The PDK used here is ASAP7 with modified .lib files: the timing, capacitance and power values were changed, while the .lef, .gds and wire RC files are unchanged. All results below are for the modified .lib, and differ from what the original PDK gives.

[src/rtl/mem_master.sv]
// Single-request bus initiator for the single-port `mem` block. It sequences the
// memory strobes and returns a completion/read-data response over valid/ready.
module mem_master #(
    parameter int ADDR_W  = 16,
    parameter int DATA_W  = 32,
    parameter int RD_WAIT = 0
) (
    input  logic              clk,
    input  logic              rst_n,
    input  logic              req_valid,
    output logic              req_ready,
    input  logic              req_wr,
    input  logic [ADDR_W-1:0] req_addr,
    input  logic [DATA_W-1:0] req_wdata,
    output logic              resp_valid,
    input  logic              resp_ready,
    output logic              resp_wr,
    output logic [DATA_W-1:0] resp_rdata,
    output logic              busy,
    output logic              mem_en,
    output logic              mem_rd,
    output logic              mem_wr,
    output logic [ADDR_W-1:0] mem_addr,
    output logic [DATA_W-1:0] mem_data,
    input  logic [DATA_W-1:0] mem_out
);

    typedef enum logic [1:0] {
        IDLE  = 2'd0,
        WRITE = 2'd1,
        READ  = 2'd2,
        RESP  = 2'd3
    } state_t;

    localparam logic [3:0] RD_WAIT_C = 4'(RD_WAIT);

    state_t            state_q, state_d;
    logic [3:0]        cnt_q, cnt_d;
    logic [ADDR_W-1:0] addr_q, addr_d;
    logic [DATA_W-1:0] data_q, data_d;
    logic              resp_wr_q, resp_wr_d;
    logic [DATA_W-1:0] rdata_q, rdata_d;

    always_ff @(posedge clk) begin
        if (!rst_n) begin
            state_q   <= IDLE;
            cnt_q     <= '0;
            addr_q    <= '0;
            data_q    <= '0;
            resp_wr_q <= 1'b0;
            rdata_q   <= '0;
        end else begin
            state_q   <= state_d;
            cnt_q     <= cnt_d;
            addr_q    <= addr_d;
            data_q    <= data_d;
            resp_wr_q <= resp_wr_d;
            rdata_q   <= rdata_d;
        end
    end

    always_comb begin
        state_d   = state_q;
        cnt_d     = cnt_q;
        addr_d    = addr_q;
        data_d    = data_q;
        resp_wr_d = resp_wr_q;
        rdata_d   = rdata_q;
        case (state_q)
            IDLE: begin
                if (req_valid) begin
                    addr_d  = req_addr;
                    data_d  = req_wdata;
                    cnt_d   = RD_WAIT_C;
                    state_d = req_wr ? WRITE : READ;
                end
            end
            WRITE: begin
                resp_wr_d = 1'b1;
                rdata_d   = '0;
                state_d   = RESP;
            end
            READ: begin
                // mem_out is sampled on the edge that ends the last rd cycle
                if (cnt_q == 4'd0) begin
                    resp_wr_d = 1'b0;
                    rdata_d   = mem_out;
                    state_d   = RESP;
                end else begin
                    cnt_d = cnt_q - 4'd1;
                end
            end
            RESP: begin
                if (resp_ready) begin
                    state_d = IDLE;
                end
            end
            default: state_d = IDLE;
        endcase
    end

    // Every handshake and strobe output decodes from the state register alone.
    assign req_ready  = (state_q == IDLE);
    assign resp_valid = (state_q == RESP);
    assign busy       = (state_q != IDLE);
    assign mem_en     = (state_q == WRITE) || (state_q == READ);
    assign mem_rd     = (state_q == READ);
    assign mem_wr     = (state_q == WRITE);
    assign mem_addr   = addr_q;
    assign mem_data   = data_q;
    assign resp_wr    = resp_wr_q;
    assign resp_rdata = rdata_q;

endmodule

[config.mk]
export PLATFORM = asap7
export DESIGN_NAME = mem_master
export DESIGN_NICKNAME = d
export VERILOG_FILES = /design/src/rtl/mem_master.sv
export SDC_FILE = /design/constraint.sdc
export NUM_CORES = 1
export LEC_CHECK = 0
export BUFFER_PORTS_ARGS = -buffer_cell BUFx2_ASAP7_75t_R
export CORE_UTILIZATION = 43
export CORNER = TC
export DETAILED_ROUTE_END_ITERATION = 12
export MAX_ROUTING_LAYER = M5
export PLACE_DENSITY = 0.71
export REMOVE_ABC_BUFFERS = 1
export SYNTH_ARGS = -nofsm -noshare
export SYNTH_HDL_FRONTEND = slang
export SYNTH_SLANG_ARGS = --single-unit
export TC_NLDM_LIB_FILES = /design/modified/asap7sc7p5t_AO_RVT_TT_nldm_211120.lib /design/modified/asap7sc7p5t_INVBUF_RVT_TT_nldm_220122.lib /design/modified/asap7sc7p5t_OA_RVT_TT_nldm_211120.lib /design/modified/asap7sc7p5t_SIMPLE_RVT_TT_nldm_211120.lib /design/modified/asap7sc7p5t_SEQ_RVT_TT_nldm_220123.lib
export TNS_END_PERCENT = 5
[constraint.sdc]
# times in ps, capacitances in fF
create_clock -name clk -period 700 [get_ports clk]
set_input_delay 0 -clock clk [delete_from_list [all_inputs] [get_ports clk]]
set_output_delay 0 -clock clk [all_outputs]
set_load 2 [all_outputs]
[asap7_excerpts/config.mk]
# Some lines of asap7/config.mk
# A value set with ?= is a default, which the design's own settings replace.
export DONT_USE_CELLS          = *x1p*_ASAP7* *xp*_ASAP7*
export DONT_USE_CELLS          += SDF* ICG*
export IO_PLACER_H             ?= M4
export IO_PLACER_V             ?= M5
export PLACE_DENSITY ?= 0.60
export MIN_ROUTING_LAYER       ?= M2
export MIN_CLK_ROUTING_LAYER   ?= M4
export MAX_ROUTING_LAYER       ?= M7
[asap7_excerpts/tech.lef]
# Some lines of asap7/lef/asap7_tech_1x_201209.lef
LAYER M2
  TYPE ROUTING ;
  DIRECTION HORIZONTAL ;
  WIDTH 0.018 ;
  PITCH 0.045 0.036 ;
END M2
LAYER M3
  TYPE ROUTING ;
  DIRECTION VERTICAL ;
  PITCH 0.036 ;
  WIDTH 0.018 ;
END M3
LAYER M4
  TYPE ROUTING ;
  DIRECTION HORIZONTAL ;
  PITCH 0.048 ;
  WIDTH 0.024 ;
END M4
LAYER M5
  TYPE ROUTING ;
  DIRECTION VERTICAL ;
  PITCH 0.048 ;
  WIDTH 0.024 ;
END M5
LAYER M6
  TYPE ROUTING ;
  DIRECTION HORIZONTAL ;
  PITCH 0.064 ;
  WIDTH 0.032 ;
END M6
LAYER M7
  TYPE ROUTING ;
  DIRECTION VERTICAL ;
  PITCH 0.064 ;
  WIDTH 0.032 ;
  TYPE ROUTING ;
  DIRECTION VERTICAL ;
END M7
# Some lines of asap7/lef/asap7sc7p5t_28_R_1x_220121a.lef
SITE asap7sc7p5t
  CLASS CORE ;
  SIZE 0.054 BY 0.270 ;
END asap7sc7p5t
[asap7_excerpts/setRC.tcl]
# Some lines of asap7/setRC.tcl
# kohm/um and fF/um, for estimates until the routed wires are extracted.
set_layer_rc -layer M2 -resistance 4.62311E-02 -capacitance 1.84542E-01
set_layer_rc -layer M3 -resistance 3.63251E-02 -capacitance 1.53955E-01
set_layer_rc -layer M4 -resistance 2.03083E-02 -capacitance 1.89434E-01
set_layer_rc -layer M5 -resistance 1.93005E-02 -capacitance 1.71593E-01
set_layer_rc -layer M6 -resistance 1.18619E-02 -capacitance 1.76146E-01
set_layer_rc -layer M7 -resistance 1.25311E-02 -capacitance 1.47030E-01
set_wire_rc -signal -resistance 3.23151E-02 -capacitance 1.73323E-01
set_wire_rc -clock -resistance 5.13971E-02 -capacitance 1.44549E-01
[asap7_excerpts/modified/cells.lib]
/* Modified .lib (not the original ASAP7 values) */
/* Excerpt of the modified library that the flow read. It holds, for a selection of cell families,
   the type with the most total area after synthesis of the first run. It also covers part of the
   worst setup path after layout of the first run. Some of that path's arcs have their delay table,
   with only the index points near the path's slews and loads. The other tables are samples, cut to
   their first index points. All files have the units and conditions of the first. Other cells,
   attributes and tables are omitted. */
/* /design/modified/asap7sc7p5t_AO_RVT_TT_nldm_211120.lib (modified) */
library (asap7sc7p5t_AO_RVT_TT_nldm_211120) {
  delay_model : table_lookup;
  capacitive_load_unit (1,ff);
  leakage_power_unit : "1pW";
  time_unit : "1ps";
  voltage_unit : "1V";
  input_threshold_pct_fall : 50;
  input_threshold_pct_rise : 50;
  nom_voltage : 0.7;
  output_threshold_pct_fall : 50;
  output_threshold_pct_rise : 50;
  slew_lower_threshold_pct_fall : 10;
  slew_lower_threshold_pct_rise : 10;
  slew_upper_threshold_pct_fall : 90;
  slew_upper_threshold_pct_rise : 90;
  lu_table_template (delay_template_7x7_x1) {
    variable_1 : input_net_transition;
    variable_2 : total_output_net_capacitance;
  }
  cell (AO21x1_ASAP7_75t_R) {
    area : 0.08748;
    leakage_power () {
      value : 50.9599;
    }
    pin (Y) {
      direction : output;
      function : "(A1 * A2) + (B)";
      timing () {
        related_pin : "A1";
        timing_sense : positive_unate;
        timing_type : combinational;
        cell_rise (delay_template_7x7_x1) {
          index_1 ("5, 10");
          index_2 ("0.72, 1.44, 2.88");
          values ( \
            "21.877, 26.171, 33.9734", \
            "23.3307, 27.6225, 35.4179" \
          );
        }
      }
    }
    pin (A1) {
      direction : input;
      capacitance : 0.489302;
    }
    pin (A2) {
      direction : input;
      capacitance : 0.501618;
    }
    pin (B) {
      direction : input;
      capacitance : 0.502249;
    }
  }
}
/* /design/modified/asap7sc7p5t_INVBUF_RVT_TT_nldm_220122.lib (modified) */
library (asap7sc7p5t_INVBUF_RVT_TT_nldm_211120) {
  lu_table_template (delay_template_7x7_x1) {
    variable_1 : input_net_transition;
    variable_2 : total_output_net_capacitance;
  }
  cell (BUFx2_ASAP7_75t_R) {
    area : 0.0729;
    leakage_power () {
      value : 95.4982;
    }
    pin (Y) {
      direction : output;
      function : "A";
      timing () {
        related_pin : "A";
        timing_sense : positive_unate;
        timing_type : combinational;
        cell_rise (delay_template_7x7_x1) {
          index_1 ("5, 10");
          index_2 ("1.44, 2.88, 5.76");
          values ( \
            "20.2241, 24.1837, 31.319", \
            "22.3471, 26.2235, 33.4895" \
          );
        }
      }
    }
    pin (A) {
      direction : input;
      capacitance : 0.464823;
    }
  }
  cell (INVx1_ASAP7_75t_R) {
    area : 0.04374;
    leakage_power () {
      value : 28.6489;
    }
    pin (Y) {
      direction : output;
      function : "!A";
    }
    pin (A) {
      direction : input;
      capacitance : 0.663323;
    }
  }
  cell (INVx2_ASAP7_75t_R) {
    area : 0.05832;
    pin (Y) {
      direction : output;
      function : "!A";
      timing () {
        related_pin : "A";
        timing_sense : negative_unate;
        timing_type : combinational;
        cell_fall (delay_template_7x7_x1) {
          index_1 ("80, 160, 320");
          index_2 ("1.44, 2.88");
          values ( \
            "26.6318, 37.1079", \
            "34.3325, 48.8224", \
            "43.3452, 63.0716" \
          );
        }
      }
    }
    pin (A) {
      direction : input;
      capacitance : 1.27631;
    }
  }
}
/* /design/modified/asap7sc7p5t_OA_RVT_TT_nldm_211120.lib (modified) */
library (asap7sc7p5t_OA_RVT_TT_nldm_211120) {
  lu_table_template (delay_template_7x7_x1) {
    variable_1 : input_net_transition;
    variable_2 : total_output_net_capacitance;
  }
  power_lut_template (power_template_7x7_x1) {
    variable_1 : input_transition_time;
    variable_2 : total_output_net_capacitance;
  }
  cell (OA211x2_ASAP7_75t_R) {
    area : 0.11664;
    leakage_power () {
      value : 122.003;
    }
    pin (Y) {
      direction : output;
      function : "(A1 * B * C) + (A2 * B * C)";
      internal_power () {
        related_pin : "C";
        when : "(!A1 * A2 * B)";
        rise_power (power_template_7x7_x1) {
          index_1 ("5, 10, 20");
          index_2 ("1.44, 2.88, 5.76");
          values ( \
            "0.202521, 0.209173, 0.217672", \
            "0.200399, 0.207201, 0.216285", \
            "0.198889, 0.205169, 0.213706" \
          );
        }
      }
    }
    pin (A1) {
      direction : input;
      capacitance : 0.527139;
    }
    pin (A2) {
      direction : input;
      capacitance : 0.558261;
    }
    pin (B) {
      direction : input;
      capacitance : 0.425317;
    }
    pin (C) {
      direction : input;
      capacitance : 0.43681;
    }
  }
  cell (OA21x2_ASAP7_75t_R) {
    area : 0.10206;
    pin (Y) {
      direction : output;
      function : "(A1 * B) + (A2 * B)";
      timing () {
        related_pin : "A2";
        timing_sense : positive_unate;
        timing_type : combinational;
        cell_fall (delay_template_7x7_x1) {
          index_1 ("20, 40");
          index_2 ("1.44, 2.88");
          values ( \
            "40.4167, 45.369", \
            "49.0233, 54.0042" \
          );
        }
      }
    }
    pin (A1) {
      direction : input;
      capacitance : 0.599059;
    }
    pin (A2) {
      direction : input;
      capacitance : 0.631682;
    }
    pin (B) {
      direction : input;
      capacitance : 0.618466;
    }
  }
}
/* /design/modified/asap7sc7p5t_SIMPLE_RVT_TT_nldm_211120.lib (modified) */
library (asap7sc7p5t_SIMPLE_RVT_TT_nldm_211120) {
  lu_table_template (delay_template_7x7_x1) {
    variable_1 : input_net_transition;
    variable_2 : total_output_net_capacitance;
  }
  power_lut_template (power_template_7x7_x1) {
    variable_1 : input_transition_time;
    variable_2 : total_output_net_capacitance;
  }
  cell (AND2x4_ASAP7_75t_R) {
    area : 0.1458;
    pin (Y) {
      direction : output;
      function : "(A * B)";
      timing () {
        related_pin : "B";
        timing_sense : positive_unate;
        timing_type : combinational;
        cell_fall (delay_template_7x7_x1) {
          index_1 ("160, 320");
          index_2 ("2.88, 5.76, 11.52");
          values ( \
            "88.404, 94.7806, 105.143", \
            "118.407, 125.874, 137.163" \
          );
        }
      }
    }
    pin (A) {
      direction : input;
      capacitance : 0.869397;
    }
    pin (B) {
      direction : input;
      capacitance : 0.838454;
    }
  }
  cell (AND3x1_ASAP7_75t_R) {
    area : 0.08748;
    leakage_power () {
      value : 45.342;
    }
    pin (Y) {
      direction : output;
      function : "(A * B * C)";
    }
    pin (A) {
      direction : input;
      capacitance : 0.501292;
    }
    pin (B) {
      direction : input;
      capacitance : 0.470063;
    }
    pin (C) {
      direction : input;
      capacitance : 0.469446;
    }
  }
  cell (NAND2x2_ASAP7_75t_R) {
    area : 0.1458;
    leakage_power () {
      value : 93.0602;
    }
    pin (Y) {
      direction : output;
      function : "(!A) + (!B)";
      timing () {
        related_pin : "A";
        timing_sense : negative_unate;
        timing_type : combinational;
        cell_rise (delay_template_7x7_x1) {
          index_1 ("5, 10, 20");
          index_2 ("1.44, 2.88");
          values ( \
            "14.122, 18.2814", \
            "16.4421, 20.5448", \
            "21.4352, 25.6053" \
          );
        }
      }
    }
    pin (A) {
      direction : input;
      capacitance : 2.01815;
    }
    pin (B) {
      direction : input;
      capacitance : 2.1415;
    }
  }
  cell (NOR2x1_ASAP7_75t_R) {
    area : 0.08748;
    leakage_power () {
      value : 67.2915;
    }
    pin (Y) {
      direction : output;
      function : "(!A * !B)";
      timing () {
        related_pin : "A";
        timing_sense : negative_unate;
        timing_type : combinational;
        cell_rise (delay_template_7x7_x1) {
          index_1 ("5, 10");
          index_2 ("0.72, 1.44, 2.88");
          values ( \
            "15.4786, 20.1577, 29.3757", \
            "17.9862, 22.7023, 31.9682" \
          );
        }
      }
    }
    pin (A) {
      direction : input;
      capacitance : 0.871183;
    }
    pin (B) {
      direction : input;
      capacitance : 0.884947;
    }
  }
  cell (OR2x2_ASAP7_75t_R) {
    area : 0.08748;
    leakage_power () {
      value : 126.156;
    }
    pin (Y) {
      direction : output;
      function : "(A) + (B)";
      internal_power () {
        related_pin : "B";
        rise_power (power_template_7x7_x1) {
          index_1 ("5, 10");
          index_2 ("1.44, 2.88, 5.76");
          values ( \
            "0.191763, 0.201542, 0.210664", \
            "0.187405, 0.19711, 0.206597" \
          );
        }
      }
    }
    pin (A) {
      direction : input;
      capacitance : 0.450978;
    }
    pin (B) {
      direction : input;
      capacitance : 0.46348;
    }
  }
  cell (OR5x2_ASAP7_75t_R) {
    area : 0.13122;
    pin (Y) {
      direction : output;
      function : "(A) + (B) + (C) + (D) + (E)";
      timing () {
        related_pin : "B";
        timing_sense : positive_unate;
        timing_type : combinational;
        cell_fall (delay_template_7x7_x1) {
          index_1 ("20, 40, 80");
          index_2 ("5.76, 11.52, 23.04");
          values ( \
            "120.779, 144.088, 183.204", \
            "128.644, 151.956, 191.068", \
            "144.94, 168.181, 207.394" \
          );
        }
      }
    }
    pin (A) {
      direction : input;
      capacitance : 0.460223;
    }
    pin (B) {
      direction : input;
      capacitance : 0.417835;
    }
    pin (C) {
      direction : input;
      capacitance : 0.416194;
    }
    pin (D) {
      direction : input;
      capacitance : 0.417545;
    }
    pin (E) {
      direction : input;
      capacitance : 0.450512;
    }
  }
}
/* /design/modified/asap7sc7p5t_SEQ_RVT_TT_nldm_220123.lib (modified) */
library (asap7sc7p5t_SEQ_RVT_TT_nldm_220123) {
  lu_table_template (delay_template_7x7) {
    variable_1 : input_net_transition;
    variable_2 : total_output_net_capacitance;
  }
  power_lut_template (passive_power_template_7x1) {
    variable_1 : input_transition_time;
  }
  cell (DFFHQNx1_ASAP7_75t_R) {
    area : 0.2916;
    leakage_power () {
      value : 112.571;
    }
    pin (QN) {
      direction : output;
      function : "IQN";
      timing () {
        related_pin : "CLK";
        timing_sense : non_unate;
        timing_type : rising_edge;
        cell_rise (delay_template_7x7) {
          index_1 ("20, 40, 80");
          index_2 ("5.76, 11.52");
          values ( \
            "138.828, 180.898", \
            "148.448, 190.542", \
            "161.687, 203.771" \
          );
        }
      }
    }
    pin (CLK) {
      direction : input;
      capacitance : 0.569683;
      internal_power () {
        when : "(!D * !QN)";
        fall_power (passive_power_template_7x1) {
          index_1 ("5, 10");
          values ( \
            "0.619744, 0.616037" \
          );
        }
      }
    }
    pin (D) {
      direction : input;
      capacitance : 0.670586;
    }
    ff (IQN,IQNN) {
      clocked_on : "CLK";
      next_state : "!D";
    }
  }
}
The following results are with the modified .lib, not the original.
# After elaboration in Yosys (flattened, before gate mapping)

Cells that the tools add are included.

Flip-flop bits (word level): 87
Input port bits: 85
Logic and storage cells: 36

Mux-type cells: 12
Equality and inequality tests: 7
Reductions and logical operators: 10
Add/sub/neg operators: 1

Operators with widths:

| operator                                          | number |
|---|---|
| case mux 32 bit (2 select lines)                  | 1 |
| two-way mux 32 bit                                | 1 |
| two-way mux 2 bit                                 | 4 |
| two-way mux 4 bit                                 | 2 |
| case mux 2 bit (4 select lines)                   | 1 |
| case mux 4 bit (2 select lines)                   | 1 |
| AND reduction 3 bit                               | 2 |
| nonzero test 2 bit                                | 3 |
| == test 2 bit (second input constant)             | 2 |
| zero test 4 bit                                   | 1 |
| != test 2 x 1 -> 1 bit (second input constant)    | 2 |
| != test 2 bit (second input constant)             | 2 |
| AND reduction 2 bit                               | 2 |
| subtractor 4 x 1 -> 4 bit (second input constant) | 1 |
| == test 2 x 1 -> 1 bit (second input constant)    | 1 |
| zero test 2 bit                                   | 1 |
| case mux 1 bit (2 select lines)                   | 1 |
| logical OR 1 bit                                  | 1 |
| two-way mux 1 bit                                 | 1 |

# Logic depth before layout (Yosys ltp)

Gate-level depths: netlist of the first run.

Depth after elaboration: 3
Mapped depth: 6

# Worst setup path before layout of the first run

No wires, ideal clock.

Path type: reg-to-reg
Start: register state_q[0]
End: register cnt_q[2]
Cell stages (with the launch flop): 7
Data arrival time: 365.8 ps
Setup time: 36.6 ps
Path buffers: 1
Path slack: 297.5 ps
Data required time: 663.4 ps
Cells stage by stage: DFFHQNx1 -> NAND2x2 -> INVx2 -> NAND2x2 -> BUFx3 -> AND3x1 -> OA21x2

Cells in the longest elaborated chain, start to end: 3

RTL lines:

| element                                                              | RTL line | text |
|---|---|---|
| from (decl)                                                          | 37       | `state_t state_q, state_d;` |
| from (signal assigned)                                               | 53       | `state_q <= state_d;` |
| zero test 2 bit (*)                                                  | -        |  |
| named net req_ready                                                  | 11       | `output logic req_ready,` |
| != test 2 bit (no source line) or nonzero test 2 bit (tied branches) | -        |  |
| AND reduction 3 bit (no source line)                                 | -        |  |
| to (signal assigned)                                                 | 54       | `cnt_q <= cnt_d;` |
| to (decl)                                                            | 38       | `logic [3:0] cnt_q, cnt_d;` |

Mark *: on every way through the listed nets, which the timed path passes. The rest lies on a longest branch.
A chain may end at the register's enable or synchronous reset.

# Final worst setup path of the first run

Start: register state_q[0]
End: register resp_wr_q, in the netlist resp_wr

Cells in the longest elaborated chain, start to end: 3

RTL lines:

| element                                                                       | RTL line | text |
|---|---|---|
| == test 2 bit or == test 2 x 1 -> 1 bit (tied branches)                       | 69       | `case (state_q)` |
| != test 2 x 1 -> 1 bit (no source line) or nonzero test 2 bit (tied branches) | -        |  |
| AND reduction 2 bit (no source line)                                          | -        |  |
| to (signal assigned)                                                          | 57       | `resp_wr_q <= resp_wr_d;` |
| to (decl)                                                                     | 41       | `logic resp_wr_q, resp_wr_d;` |

Parallel ways exist; a longest one is shown, timed or not.

# Cells and area after synthesis of the first run, for the excerpt's cell types

Instances and area:

| cell type       | number | area (um2) |
|---|---|---|
| DFFHQNx1        | 87     | 25.369 |
| OA211x2         | 52     | 6.065 |
| OR2x2           | 49     | 4.287 |
| INVx1           | 89     | 3.893 |
| OA21x2          | 38     | 3.878 |
| AND3x1          | 38     | 3.324 |
| BUFx2           | 21     | 1.531 |
| NAND2x2         | 3      | 0.437 |
| AO21x1          | 3      | 0.262 |
| INVx2           | 4      | 0.233 |
| NOR2x1          | 2      | 0.175 |
| AND2x4          | 1      | 0.146 |
| OR5x2           | 1      | 0.131 |
| other types (7) | 47     | 4.345 |
| all cells       | 435    | 54.077 |

# Worst setup path after layout of the first run, arc by arc

With extracted wires. A load is pins plus wire; the timer also models wire resistance, so a delay can differ from the table's value at that load.

Path type: reg-to-reg
Launch clock arrival: 75.5 ps

Arc by arc:

| cell type | arc       | edges        | wire delay to the input (ps) | input slew (ps) | fanout | output load (fF) | arc delay (ps) | output arrival (ps) |
|---|---|---|---|---|---|---|---|---|
| DFFHQNx1  | CLK -> QN | rise -> rise | 0.0                          | 30.9            | 6      | 6.42             | 148.7          | 224.3 |
| INVx2     | A -> Y    | rise -> fall | 0.4                          | 121.0           | 2      | 1.60             | 31.9           | 256.5 |
| OR5x2     | B -> Y    | fall -> fall | 0.1                          | 40.8            | 33     | 20.51            | 180.2          | 436.8 |
| AND2x4    | B -> Y    | fall -> fall | 5.4                          | 166.8           | 1      | 0.69             | 84.8           | 526.9 |
| OA21x2    | A2 -> Y   | fall -> fall | 0.1                          | 21.1            | 1      | 0.97             | 39.2           | 566.2 |

Data arrival time: 566.3 ps
Data required time: 772.6 ps
Path slack: 206.3 ps

The following results are with the modified .lib, not the original.
==> results of run 1 <==
[power by group through the flow]
stage | logic, W | clock network (W) | registers, W
floorplan | 0.0000751 | 0 | 0.000194
global placement | 0.000105 | 0 | 0.000195
detailed placement | 0.000106 | 0 | 0.000195
CTS | 0.000123 | 0.0000998 | 0.000188
global route | 0.000137 | 0.000104 | 0.000188
finish | 0.000131 | 0.0000980 | 0.000188
[registers in the layout, indices dropped and copies added, names as in the netlist]
| name | count |
|---|---|
| cnt_q | 4 |
| state_q | 2 |
| resp_rdata | 32 |
| mem_data | 32 |
| mem_addr | 16 |
| resp_wr | 1 |
[timing repair]
action	CTS	global route
endpoints found under the setup margin	0	0
endpoints found under the hold margin	82	36
hold buffers	138	73
[worst min-delay path by stage]
stage                       start      endpoint  slack (ps)  cells past startpoint
floorplan                   rst_n      cnt_q[0]           2                      1
global placement    req_wdata[31]  mem_data[31]          47                      2
detailed placement   req_addr[11]  mem_addr[11]          47                      2
CTS                 req_wdata[29]  mem_data[29]         -45                      2
global route        req_wdata[26]  mem_data[26]           8                      5
finish                      rst_n    state_q[0]          10                      2
[per-layer routing]
metal | routed length [um] | GRT usage | vias up
M7 | 0 | - | -
M5 | 51 | 0.0358 | 0
M6 | 0 | - | 0
M4 | 173 | 0.0459 | 68
M2 | 598 | 0.233 | 2639
M1 | - | - | 2118
M3 | 666 | 0.178 | 433
[synth_stat cells]
master and instances:
OR2x2 49, BUFx6f 3, BUFx2 21, OR5x2 1, OA21x2 38, AND3x1 38, AND2x2 34, AO21x1 3
AND4x2 1, OA211x2 52, NOR2x1 2, INVx2 4, AND4x1 1, OR4x1 1, DFFHQNx1 87, BUFx3 4
NAND2x1 3, NAND2x2 3, INVx1 89, AND2x4 1
[cell usage in the layout (no fill, tap or decap), types with 2 or more instances in the layout]
cell      synthesis  routed
BUFx10            0       3
AO21x1            3       3
AND2x2           34      34
NAND2x2           3       3
DFFHQNx1         87      87
NAND2x1           3       3
BUFx3             4       5
BUFx4             0       9
OR2x2            49      49
NOR2x1            2       2
INVx2             4       4
INVx1            89      89
AND3x1           38      38
OA211x2          52      52
OA21x2           38      38
BUFx2            21     382
BUFx5             0       3
[cell type report]
cell class / count / area, um2
multi-input cells: 227 / 22.3
inverters: 93 / 4.13
flip-flops and latches: 87 / 25.4
well taps: 82 / 2.39
fillers: 614 / 39.4
repair buffers: 387 / 28.3
clock buffers: 15 / 1.88
[through the flow]
step	instances	util	setup WS (ps)	hold slack, ps	cell area (um2)
finish	891	0.681	206	9.57	84.3
global route	891	0.681	194	8.38	84.3
CTS	818	0.638	209	-45.4	79.0
detailed placement	665	0.542	215	47.3	67.1
global placement	665	0.542	219	47.1	67.1
floorplan	407	-	151	2.44	51.8
[cells by family after synthesis]
logic type             synth area share
buffers and inverters             0.119
AO/OA/AOI/OAI                     0.189
AND/OR/NAND/NOR                   0.223
flip-flops                        0.469
==> impl_metrics.env, run 1 <==
export IMPL_synth_area_leaders="DFFHQNx1 (47%), OA211x2 (11%), OR2x2 (7.9%)"
export IMPL_powerDensity_nw_per_um2=4940
export IMPL_die_w_um=13.2
export IMPL_grt_overflow=0
export IMPL_worst_slew_pin_slew_ps=210
export IMPL_total_power_w=0.000416
export IMPL_yosysWarnings=1
export IMPL_required_ps=773
export IMPL_p_leak_nw=51.9
export IMPL_drt_iter0_drc=52
export IMPL_cts_clk_slew_worst_paths_ps=31
export IMPL_ir_drop_uv=3440
export IMPL_critPathCapture="resp_wr"
export IMPL_diodes=0
export IMPL_rows=41
export IMPL_finalHoldViolCount=0
export IMPL_ff2ff_setup_slack_ps=206
export IMPL_synth_cells=435
export IMPL_synth_area_um2=54.1
export IMPL_numPortBuffers=171
export IMPL_hold_path_class="in -> reg"
export IMPL_cts_setup_buffers=0
export IMPL_synth_area_per_cell_um2=0.124
export IMPL_cp_max_fo=33
export IMPL_final_setup_tns_ps=0
export IMPL_p_sw_frac=0.275
export IMPL_wl_per_cell_um=1.67
export IMPL_grt_pass1_wl_um=2260
export IMPL_grt_pass1_vias=4779
export IMPL_initial_core_util=0.437
export IMPL_combPwrFrac=0.314
export IMPL_seq_area_frac_synth=0.469
export IMPL_clkPwrFrac=0.235
export IMPL_grt_use_total=0.130
export IMPL_hpwlAfterDp_um=872
export IMPL_numCtsBuffers=9
export IMPL_synth_cell_types=20
export IMPL_clock_fmax_mhz=2030
export IMPL_cts_path_max_buffers=2
export IMPL_nNetsFinal=890
export IMPL_cts_tree="built"
export IMPL_cp_end_kind="register"
export IMPL_grt_max_degree=50
export IMPL_clock_sinks=87
export IMPL_clk_latency_ps=77
export IMPL_post_route_period_util=0.705
export IMPL_rr_worst_depth=4
export IMPL_htree_num_levels=3
export IMPL_rsz0062_at_grt="no"
export IMPL_slowest_delay_ps=180
export IMPL_crit_family="simple AND/OR/NAND/NOR gates"
export IMPL_syn2layout_area_growth_pct=55.9
export IMPL_yosysTopAreaCell="DFFHQNx1"
export IMPL_boundaryPins=172
export IMPL_synth_top_area_frac=0.469
export IMPL_p_switching_w=0.000115
export IMPL_core_area_um2=124
export IMPL_drive_gt1_frac=0.723
export IMPL_critPathBufInv=1
export IMPL_cellInternalPower_w=0.000302
export IMPL_slew_headroom=0.345
export IMPL_ant_nets=0
export IMPL_slowest_stage="OR5x2"
export IMPL_num_vias=5258
export IMPL_seq_power_share=0.451
export IMPL_maxCapViolCount=0
export IMPL_gp_congestion=0.583
export IMPL_cp_arrival_ps=566
export IMPL_firstDrtPassIters=2
export IMPL_timing_rr_end="resp_wr"
export IMPL_cts_root_buf="BUFx4"
export IMPL_fp_dieArea_um2=175
export IMPL_finalSetupViolCount=0
export IMPL_cp_start_kind="register"
export IMPL_postCtsResizedCells=0
export IMPL_slew_viol_final=0
export IMPL_vias_per_cell=5.90
export IMPL_cp_cell_sequence="INVx2 -> OR5x2 -> AND2x4 -> OA21x2"
export IMPL_drc=0
export IMPL_path_class="reg -> reg"
export IMPL_cp_depth=4
export IMPL_crit_path_start="state_q[0]"
export IMPL_clock_skew_ps=5.09
export IMPL_min_period_ps=494
export IMPL_ys_seq_elements=87
export IMPL_r2r_start="state_q[0]"
export IMPL_die_h_um=13.2
export IMPL_status="complete, no violations"
export IMPL_drt_total_wl_um=1490
(Power assumes the default switching activity.)
==> inputs of run 2 (changes only) <==
==> constraint.sdc (replaced) <==
# times in ps, capacitances in fF
create_clock -name clk -period 460 [get_ports clk]
set_input_delay 0 -clock clk [delete_from_list [all_inputs] [get_ports clk]]
set_output_delay 0 -clock clk [all_outputs]
set_load 2 [all_outputs]
The following results are with the modified .lib, not the original.
==> run 2 against run 1 <==
Compared with the run above: clock power rose by 37%; final area up 0.88%; first-iteration DRC count grew 21%; sequential share of layout area decreased by 0.26 points; count of clock-buffer cells in the layout down 4; non-clock buffer count up 9; cell count up 1.0%; largest power group unchanged; highest routed layer unchanged.
==> impl_metrics.env, run 2 (synthesis results as in run 1) <==
export IMPL_numPortBuffers=171
export IMPL_finalHoldViolCount=0
export IMPL_cts_tree="built"
export IMPL_clock_sinks=87
export IMPL_layout_commonest_cell="BUFx2"
export IMPL_timing_rr_end="resp_rdata[3]"
export IMPL_p_switching_w=0.000181
export IMPL_wl_per_cell_um=1.66
export IMPL_slew_viol_final=0
export IMPL_grt_pass1_wl_um=2220
export IMPL_p_leak_nw=52.6
export IMPL_htree_num_levels=3
export IMPL_fp_dieArea_um2=175
export IMPL_regArea_um2=25.4
export IMPL_p_sw_frac=0.291
export IMPL_drt_total_wl_um=1500
export IMPL_clkPwrFrac=0.216
export IMPL_multi_input_area_um2=22.3
export IMPL_hold_path_class="in -> reg"
export IMPL_slowest_stage="DFFHQNx1"
export IMPL_grt_pass1_vias=4703
export IMPL_status="complete, no violations"
export IMPL_boundaryPins=172
export IMPL_die_h_um=13.2
export IMPL_cp_start_kind="register"
export IMPL_grt_max_degree=53
export IMPL_rows=41
export IMPL_num_vias=5300
export IMPL_nNetsFinal=899
export IMPL_rsz0062_at_grt="no"
export IMPL_drt_iter0_drc=63
export IMPL_core_area_um2=124
export IMPL_syn2layout_area_growth_pct=57.3
export IMPL_gp_congestion=0.585
export IMPL_worst_hold_path_num_cells=3
export IMPL_final_cell_mix="BUFx2 (383), INVx1 (89), DFFHQNx1 (87)"
export IMPL_cp_cell_sequence="INVx1 -> OR5x2 -> BUFx3 -> AND3x1 -> OA21x2"
export IMPL_clk_latency_ps=77
export IMPL_slowest_delay_ps=127
export IMPL_powerDensity_nw_per_um2=7320
export IMPL_post_route_period_util=0.924
export IMPL_path_class="reg -> reg"
export IMPL_worst_slew_pin_slew_ps=203
export IMPL_maxCapViolCount=0
export IMPL_r2r_start="cnt_q[0]"
export IMPL_initial_core_util=0.437
export IMPL_cts_clk_slew_worst_paths_ps=34
export IMPL_required_ps=537
export IMPL_rr_worst_depth=5
export IMPL_post_route_util=0.687
export IMPL_drive_gt1_frac=0.726
export IMPL_min_period_ps=425
export IMPL_hold_end="cnt_q[3]"
export IMPL_ff2ff_setup_slack_ps=35
export IMPL_hpwlAfterDp_um=912
export IMPL_grt_use_total=0.127
export IMPL_cts_path_max_buffers=2
export IMPL_postCtsResizedCells=0
export IMPL_vias_per_cell=5.89
export IMPL_ir_drop_uv=4810
export IMPL_cp_max_fo=33
export IMPL_cp_end_kind="register"
export IMPL_cp_arrival_ps=502
export IMPL_crit_path_start="cnt_q[0]"
export IMPL_die_w_um=13.2
export IMPL_clock_fmax_mhz=2350
export IMPL_clock_skew_ps=4.90
export IMPL_grt_overflow=0
export IMPL_placed_area_um2=68.0
export IMPL_ant_nets=0
export IMPL_cellInternalPower_w=0.000441
export IMPL_final_area_um2=85.1
export IMPL_drc=0
export IMPL_seq_power_share=0.457
export IMPL_nFillCells=614
export IMPL_slew_headroom=0.365
export IMPL_diodes=0
export IMPL_finalSetupViolCount=0
export IMPL_cts_root_buf="BUFx4"
export IMPL_min_from="req_valid"
export IMPL_combPwrFrac=0.328
export IMPL_firstDrtPassIters=4
export IMPL_numCtsBuffers=9
-- run 2: worst max-delay path, delay by kind of cell (launching register included) --
| family | cells | cell delay, ps |
|---|---|---|
| flops | 1 | 127 |
| compound gates | 1 | 39 |
| buf+inv | 2 | 94 |
| simple gates | 2 | 160 |
-- run 2: worst max path at each step --
stage,end,slack (ps),cells after the start
after global routing,resp_rdata[3],21,5
after detailed placement,resp_rdata[31],46,5
after global placement,resp_wr,47,5
after floorplan,cnt_q[2],-89,4
final,resp_rdata[3],35,5
after CTS,resp_rdata[29],38,5
-- run 2: stage by stage --
| step | setup TNS (ps) | hold slack [ps] | setup slack (ps) | total power, W | cells |
|---|---|---|---|---|---|
| floorplan | -4953 | 2.44 | -89.3 | 0.000410 | 407 |
| global route | 0 | 1.44 | 20.9 | 0.000642 | 900 |
| finish | 0 | 0.322 | 34.7 | 0.000623 | 900 |
| CTS | 0 | -47.0 | 38.5 | 0.000612 | 826 |
| detailed placement | 0 | 47.3 | 46.1 | 0.000463 | 673 |
| global placement | 0 | 47.0 | 46.6 | 0.000461 | 673 |
-- run 2: what timing repair did --
item,4_1_cts,5_1_grt
endpoints found under the hold margin,83,36
hold buffers,138,74
setup buffers,0,0
-- run 2: power by group through the flow --
stage / Combinational, W / Sequential, W / Clock [W]
2_1_floorplan: 0.000114 / 0.000296 / 0
3_3_place_gp: 0.000166 / 0.000295 / 0
3_5_place_dp: 0.000168 / 0.000295 / 0
4_1_cts: 0.000192 / 0.000284 / 0.000136
5_1_grt: 0.000214 / 0.000285 / 0.000143
6_report: 0.000204 / 0.000284 / 0.000134
-- run 2: final cells by class --
cell class | instances | area share
clock buffer | 11 | 0.0146
tap | 82 | 0.0281
clock inverter | 4 | 0.00377
inverter | 93 | 0.0485
multi-input combinational | 227 | 0.262
sequential | 87 | 0.298
timing repair buffer | 396 | 0.345
-- run 2: metal layers --
layer,routed length (um),global-route usage,vias up
M7,0,-,-
M6,0,-,0
M3,678,0.175,404
M4,171,0.0330,64
M2,589,0.240,2696
M1,-,-,2136
M5,55,0.0335,0
==> inputs of run 3 (changes only) <==
==> constraint.sdc (replaced) <==
# times in ps, capacitances in fF
create_clock -name clk -period 477 [get_ports clk]
set_input_delay 0 -clock clk [delete_from_list [all_inputs] [get_ports clk]]
set_output_delay 0 -clock clk [all_outputs]
set_load 2 [all_outputs]
The following results are with the modified .lib, not the original.
==> run 3 against run 2 <==
Compared with the run above: non-clock buffer count fell by 5; final area fell by 0.12%; setup slack improved by 2.7 ps; sequential cell count did not move; critical path depth did not move; clock power rose by 13%; count of clock-buffer cells in the layout rose by 3; cell count fell by 0.44%.
==> impl_metrics.env, run 3 (synthesis results as in run 1) <==
export IMPL_vias_per_cell=5.90
export IMPL_hold_path_class="in -> reg"
export IMPL_cp_start_kind="register"
export IMPL_post_route_period_util=0.921
export IMPL_slowest_stage="DFFHQNx1"
export IMPL_numPortBuffers=171
export IMPL_min_period_ps=440
export IMPL_post_route_util=0.687
export IMPL_nNetsFinal=894
export IMPL_p_leak_nw=52.5
export IMPL_hpwlAfterDp_um=874
export IMPL_regArea_um2=25.4
export IMPL_slew_viol_final=0
export IMPL_path_class="reg -> reg"
export IMPL_required_ps=555
export IMPL_rows=41
export IMPL_m4_length_um=174
export IMPL_htree_num_levels=3
export IMPL_grt_max_degree=58
export IMPL_ff2ff_setup_slack_ps=37
export IMPL_firstDrtPassIters=3
export IMPL_die_w_um=13.2
export IMPL_cp_end_kind="register"
export IMPL_place_inst=667
export IMPL_clk_latency_ps=77
export IMPL_clock_skew_ps=4.95
export IMPL_cts_path_max_buffers=2
export IMPL_grt_use_total=0.128
export IMPL_wl_per_cell_um=1.67
export IMPL_total_power_w=0.000620
export IMPL_critPathBufInv=2
export IMPL_maxCapViolCount=0
export IMPL_cts_root_buf="BUFx4"
export IMPL_numCtsBuffers=9
export IMPL_worst_slew_pin_slew_ps=231
export IMPL_cp_max_fo=33
export IMPL_m2_length_um=595
export IMPL_cp_arrival_ps=517
export IMPL_powerDensity_nw_per_um2=7300
export IMPL_drc=0
export IMPL_initial_core_util=0.437
export IMPL_nFillCells=572
export IMPL_wl_m3_um=664
export IMPL_postCtsResizedCells=0
export IMPL_grt_pass1_vias=4696
export IMPL_drt_iter0_drc=128
export IMPL_drt_total_wl_um=1490
export IMPL_ir_drop_uv=5150
export IMPL_clock_fmax_mhz=2280
export IMPL_cts_setup_buffers=0
export IMPL_diodes=0
export IMPL_slew_headroom=0.279
export IMPL_final_cell_mix="BUFx2 (384), INVx1 (89), DFFHQNx1 (87)"
export IMPL_crit_family="simple AND/OR/NAND/NOR gates"
export IMPL_core_area_um2=124
export IMPL_cts_clk_slew_worst_paths_ps=34
export IMPL_die_h_um=13.2
export IMPL_multi_input_area_um2=22.3
export IMPL_grt_pass1_wl_um=2230
export IMPL_status="complete, no violations"
export IMPL_syn2layout_area_growth_pct=57.1
export IMPL_layout_commonest_cell="BUFx2"
export IMPL_cts_tree="built"
export IMPL_rsz0062_at_grt="no"
export IMPL_fp_dieArea_um2=175
export IMPL_ant_nets=0
export IMPL_boundaryPins=172
export IMPL_finalHoldViolCount=0
export IMPL_num_vias=5287
export IMPL_cp_cell_sequence="INVx1 -> OR5x2 -> BUFx3 -> AND2x4 -> OA21x2"
export IMPL_drive_gt1_frac=0.725
export IMPL_instances_no_fill=896
export IMPL_clock_sinks=87
export IMPL_gp_congestion=0.581
export IMPL_finalSetupViolCount=0
export IMPL_slowest_delay_ps=128
export IMPL_holdBufCountCts=138
export IMPL_grt_overflow=0
## run 3: cell types whose count changed in the layout (fill, tap and decap cells not counted), sizes merged
cell	previous run	this run
BUF	407	405
INV	97	95
## run 3: cell type report
type | count | area share
multi-input combinational | 227 | 0.262
timing repair buffer | 391 | 0.339
clock inverter | 2 | 0.00206
clock buffer | 14 | 0.0218
inverter | 93 | 0.0486
sequential | 87 | 0.299
tap | 82 | 0.0281
## run 3: worst reg2reg max path, stage by stage (launching register included)
cell      delay, ps
DFFHQNx1        128
INVx1            41
OR5x2           106
BUFx3            52
AND2x4           77
OA21x2           36
## run 3: final timing paths
check,start,endpoint,depth (start not counted)
worst max register to register,cnt_q[0],resp_wr,5
worst min-delay path,resp_ready,state_q[0],6
worst max-delay path,cnt_q[0],resp_wr,5
worst min register to register,resp_rdata[27],resp_rdata[27],3
## run 3: stage by stage
stage | setup TNS (ps) | area (um2) | setup slack [ps] | hold WS, ps
after floorplan | -3570 | 51.8 | -72.3 | 2.44
after global placement | 0 | 67.4 | 49.4 | 47.1
after detailed placement | 0 | 67.4 | 45.8 | 47.4
after CTS | 0 | 79.5 | 43.6 | -46.2
after global routing | 0 | 85.0 | 30.4 | 6.04
final | 0 | 85.0 | 37.5 | 8.87
## run 3: layer usage
metal,part of all wire,global-route usage
M5,0.039,0.0351
M4,0.12,0.0402
M2,0.40,0.239
M7,0,-
M3,0.45,0.171
M6,0,-
## run 3: report_power, final
group / leakage [nW] / internal [W] / total [W] / switching [W]
registers: 9.54 / 0.000267 / 0.000275 / 0.00000755
logic: 41.1 / 0.000109 / 0.000194 / 0.0000845
clock network: 1.83 / 0.0000691 / 0.000151 / 0.0000822
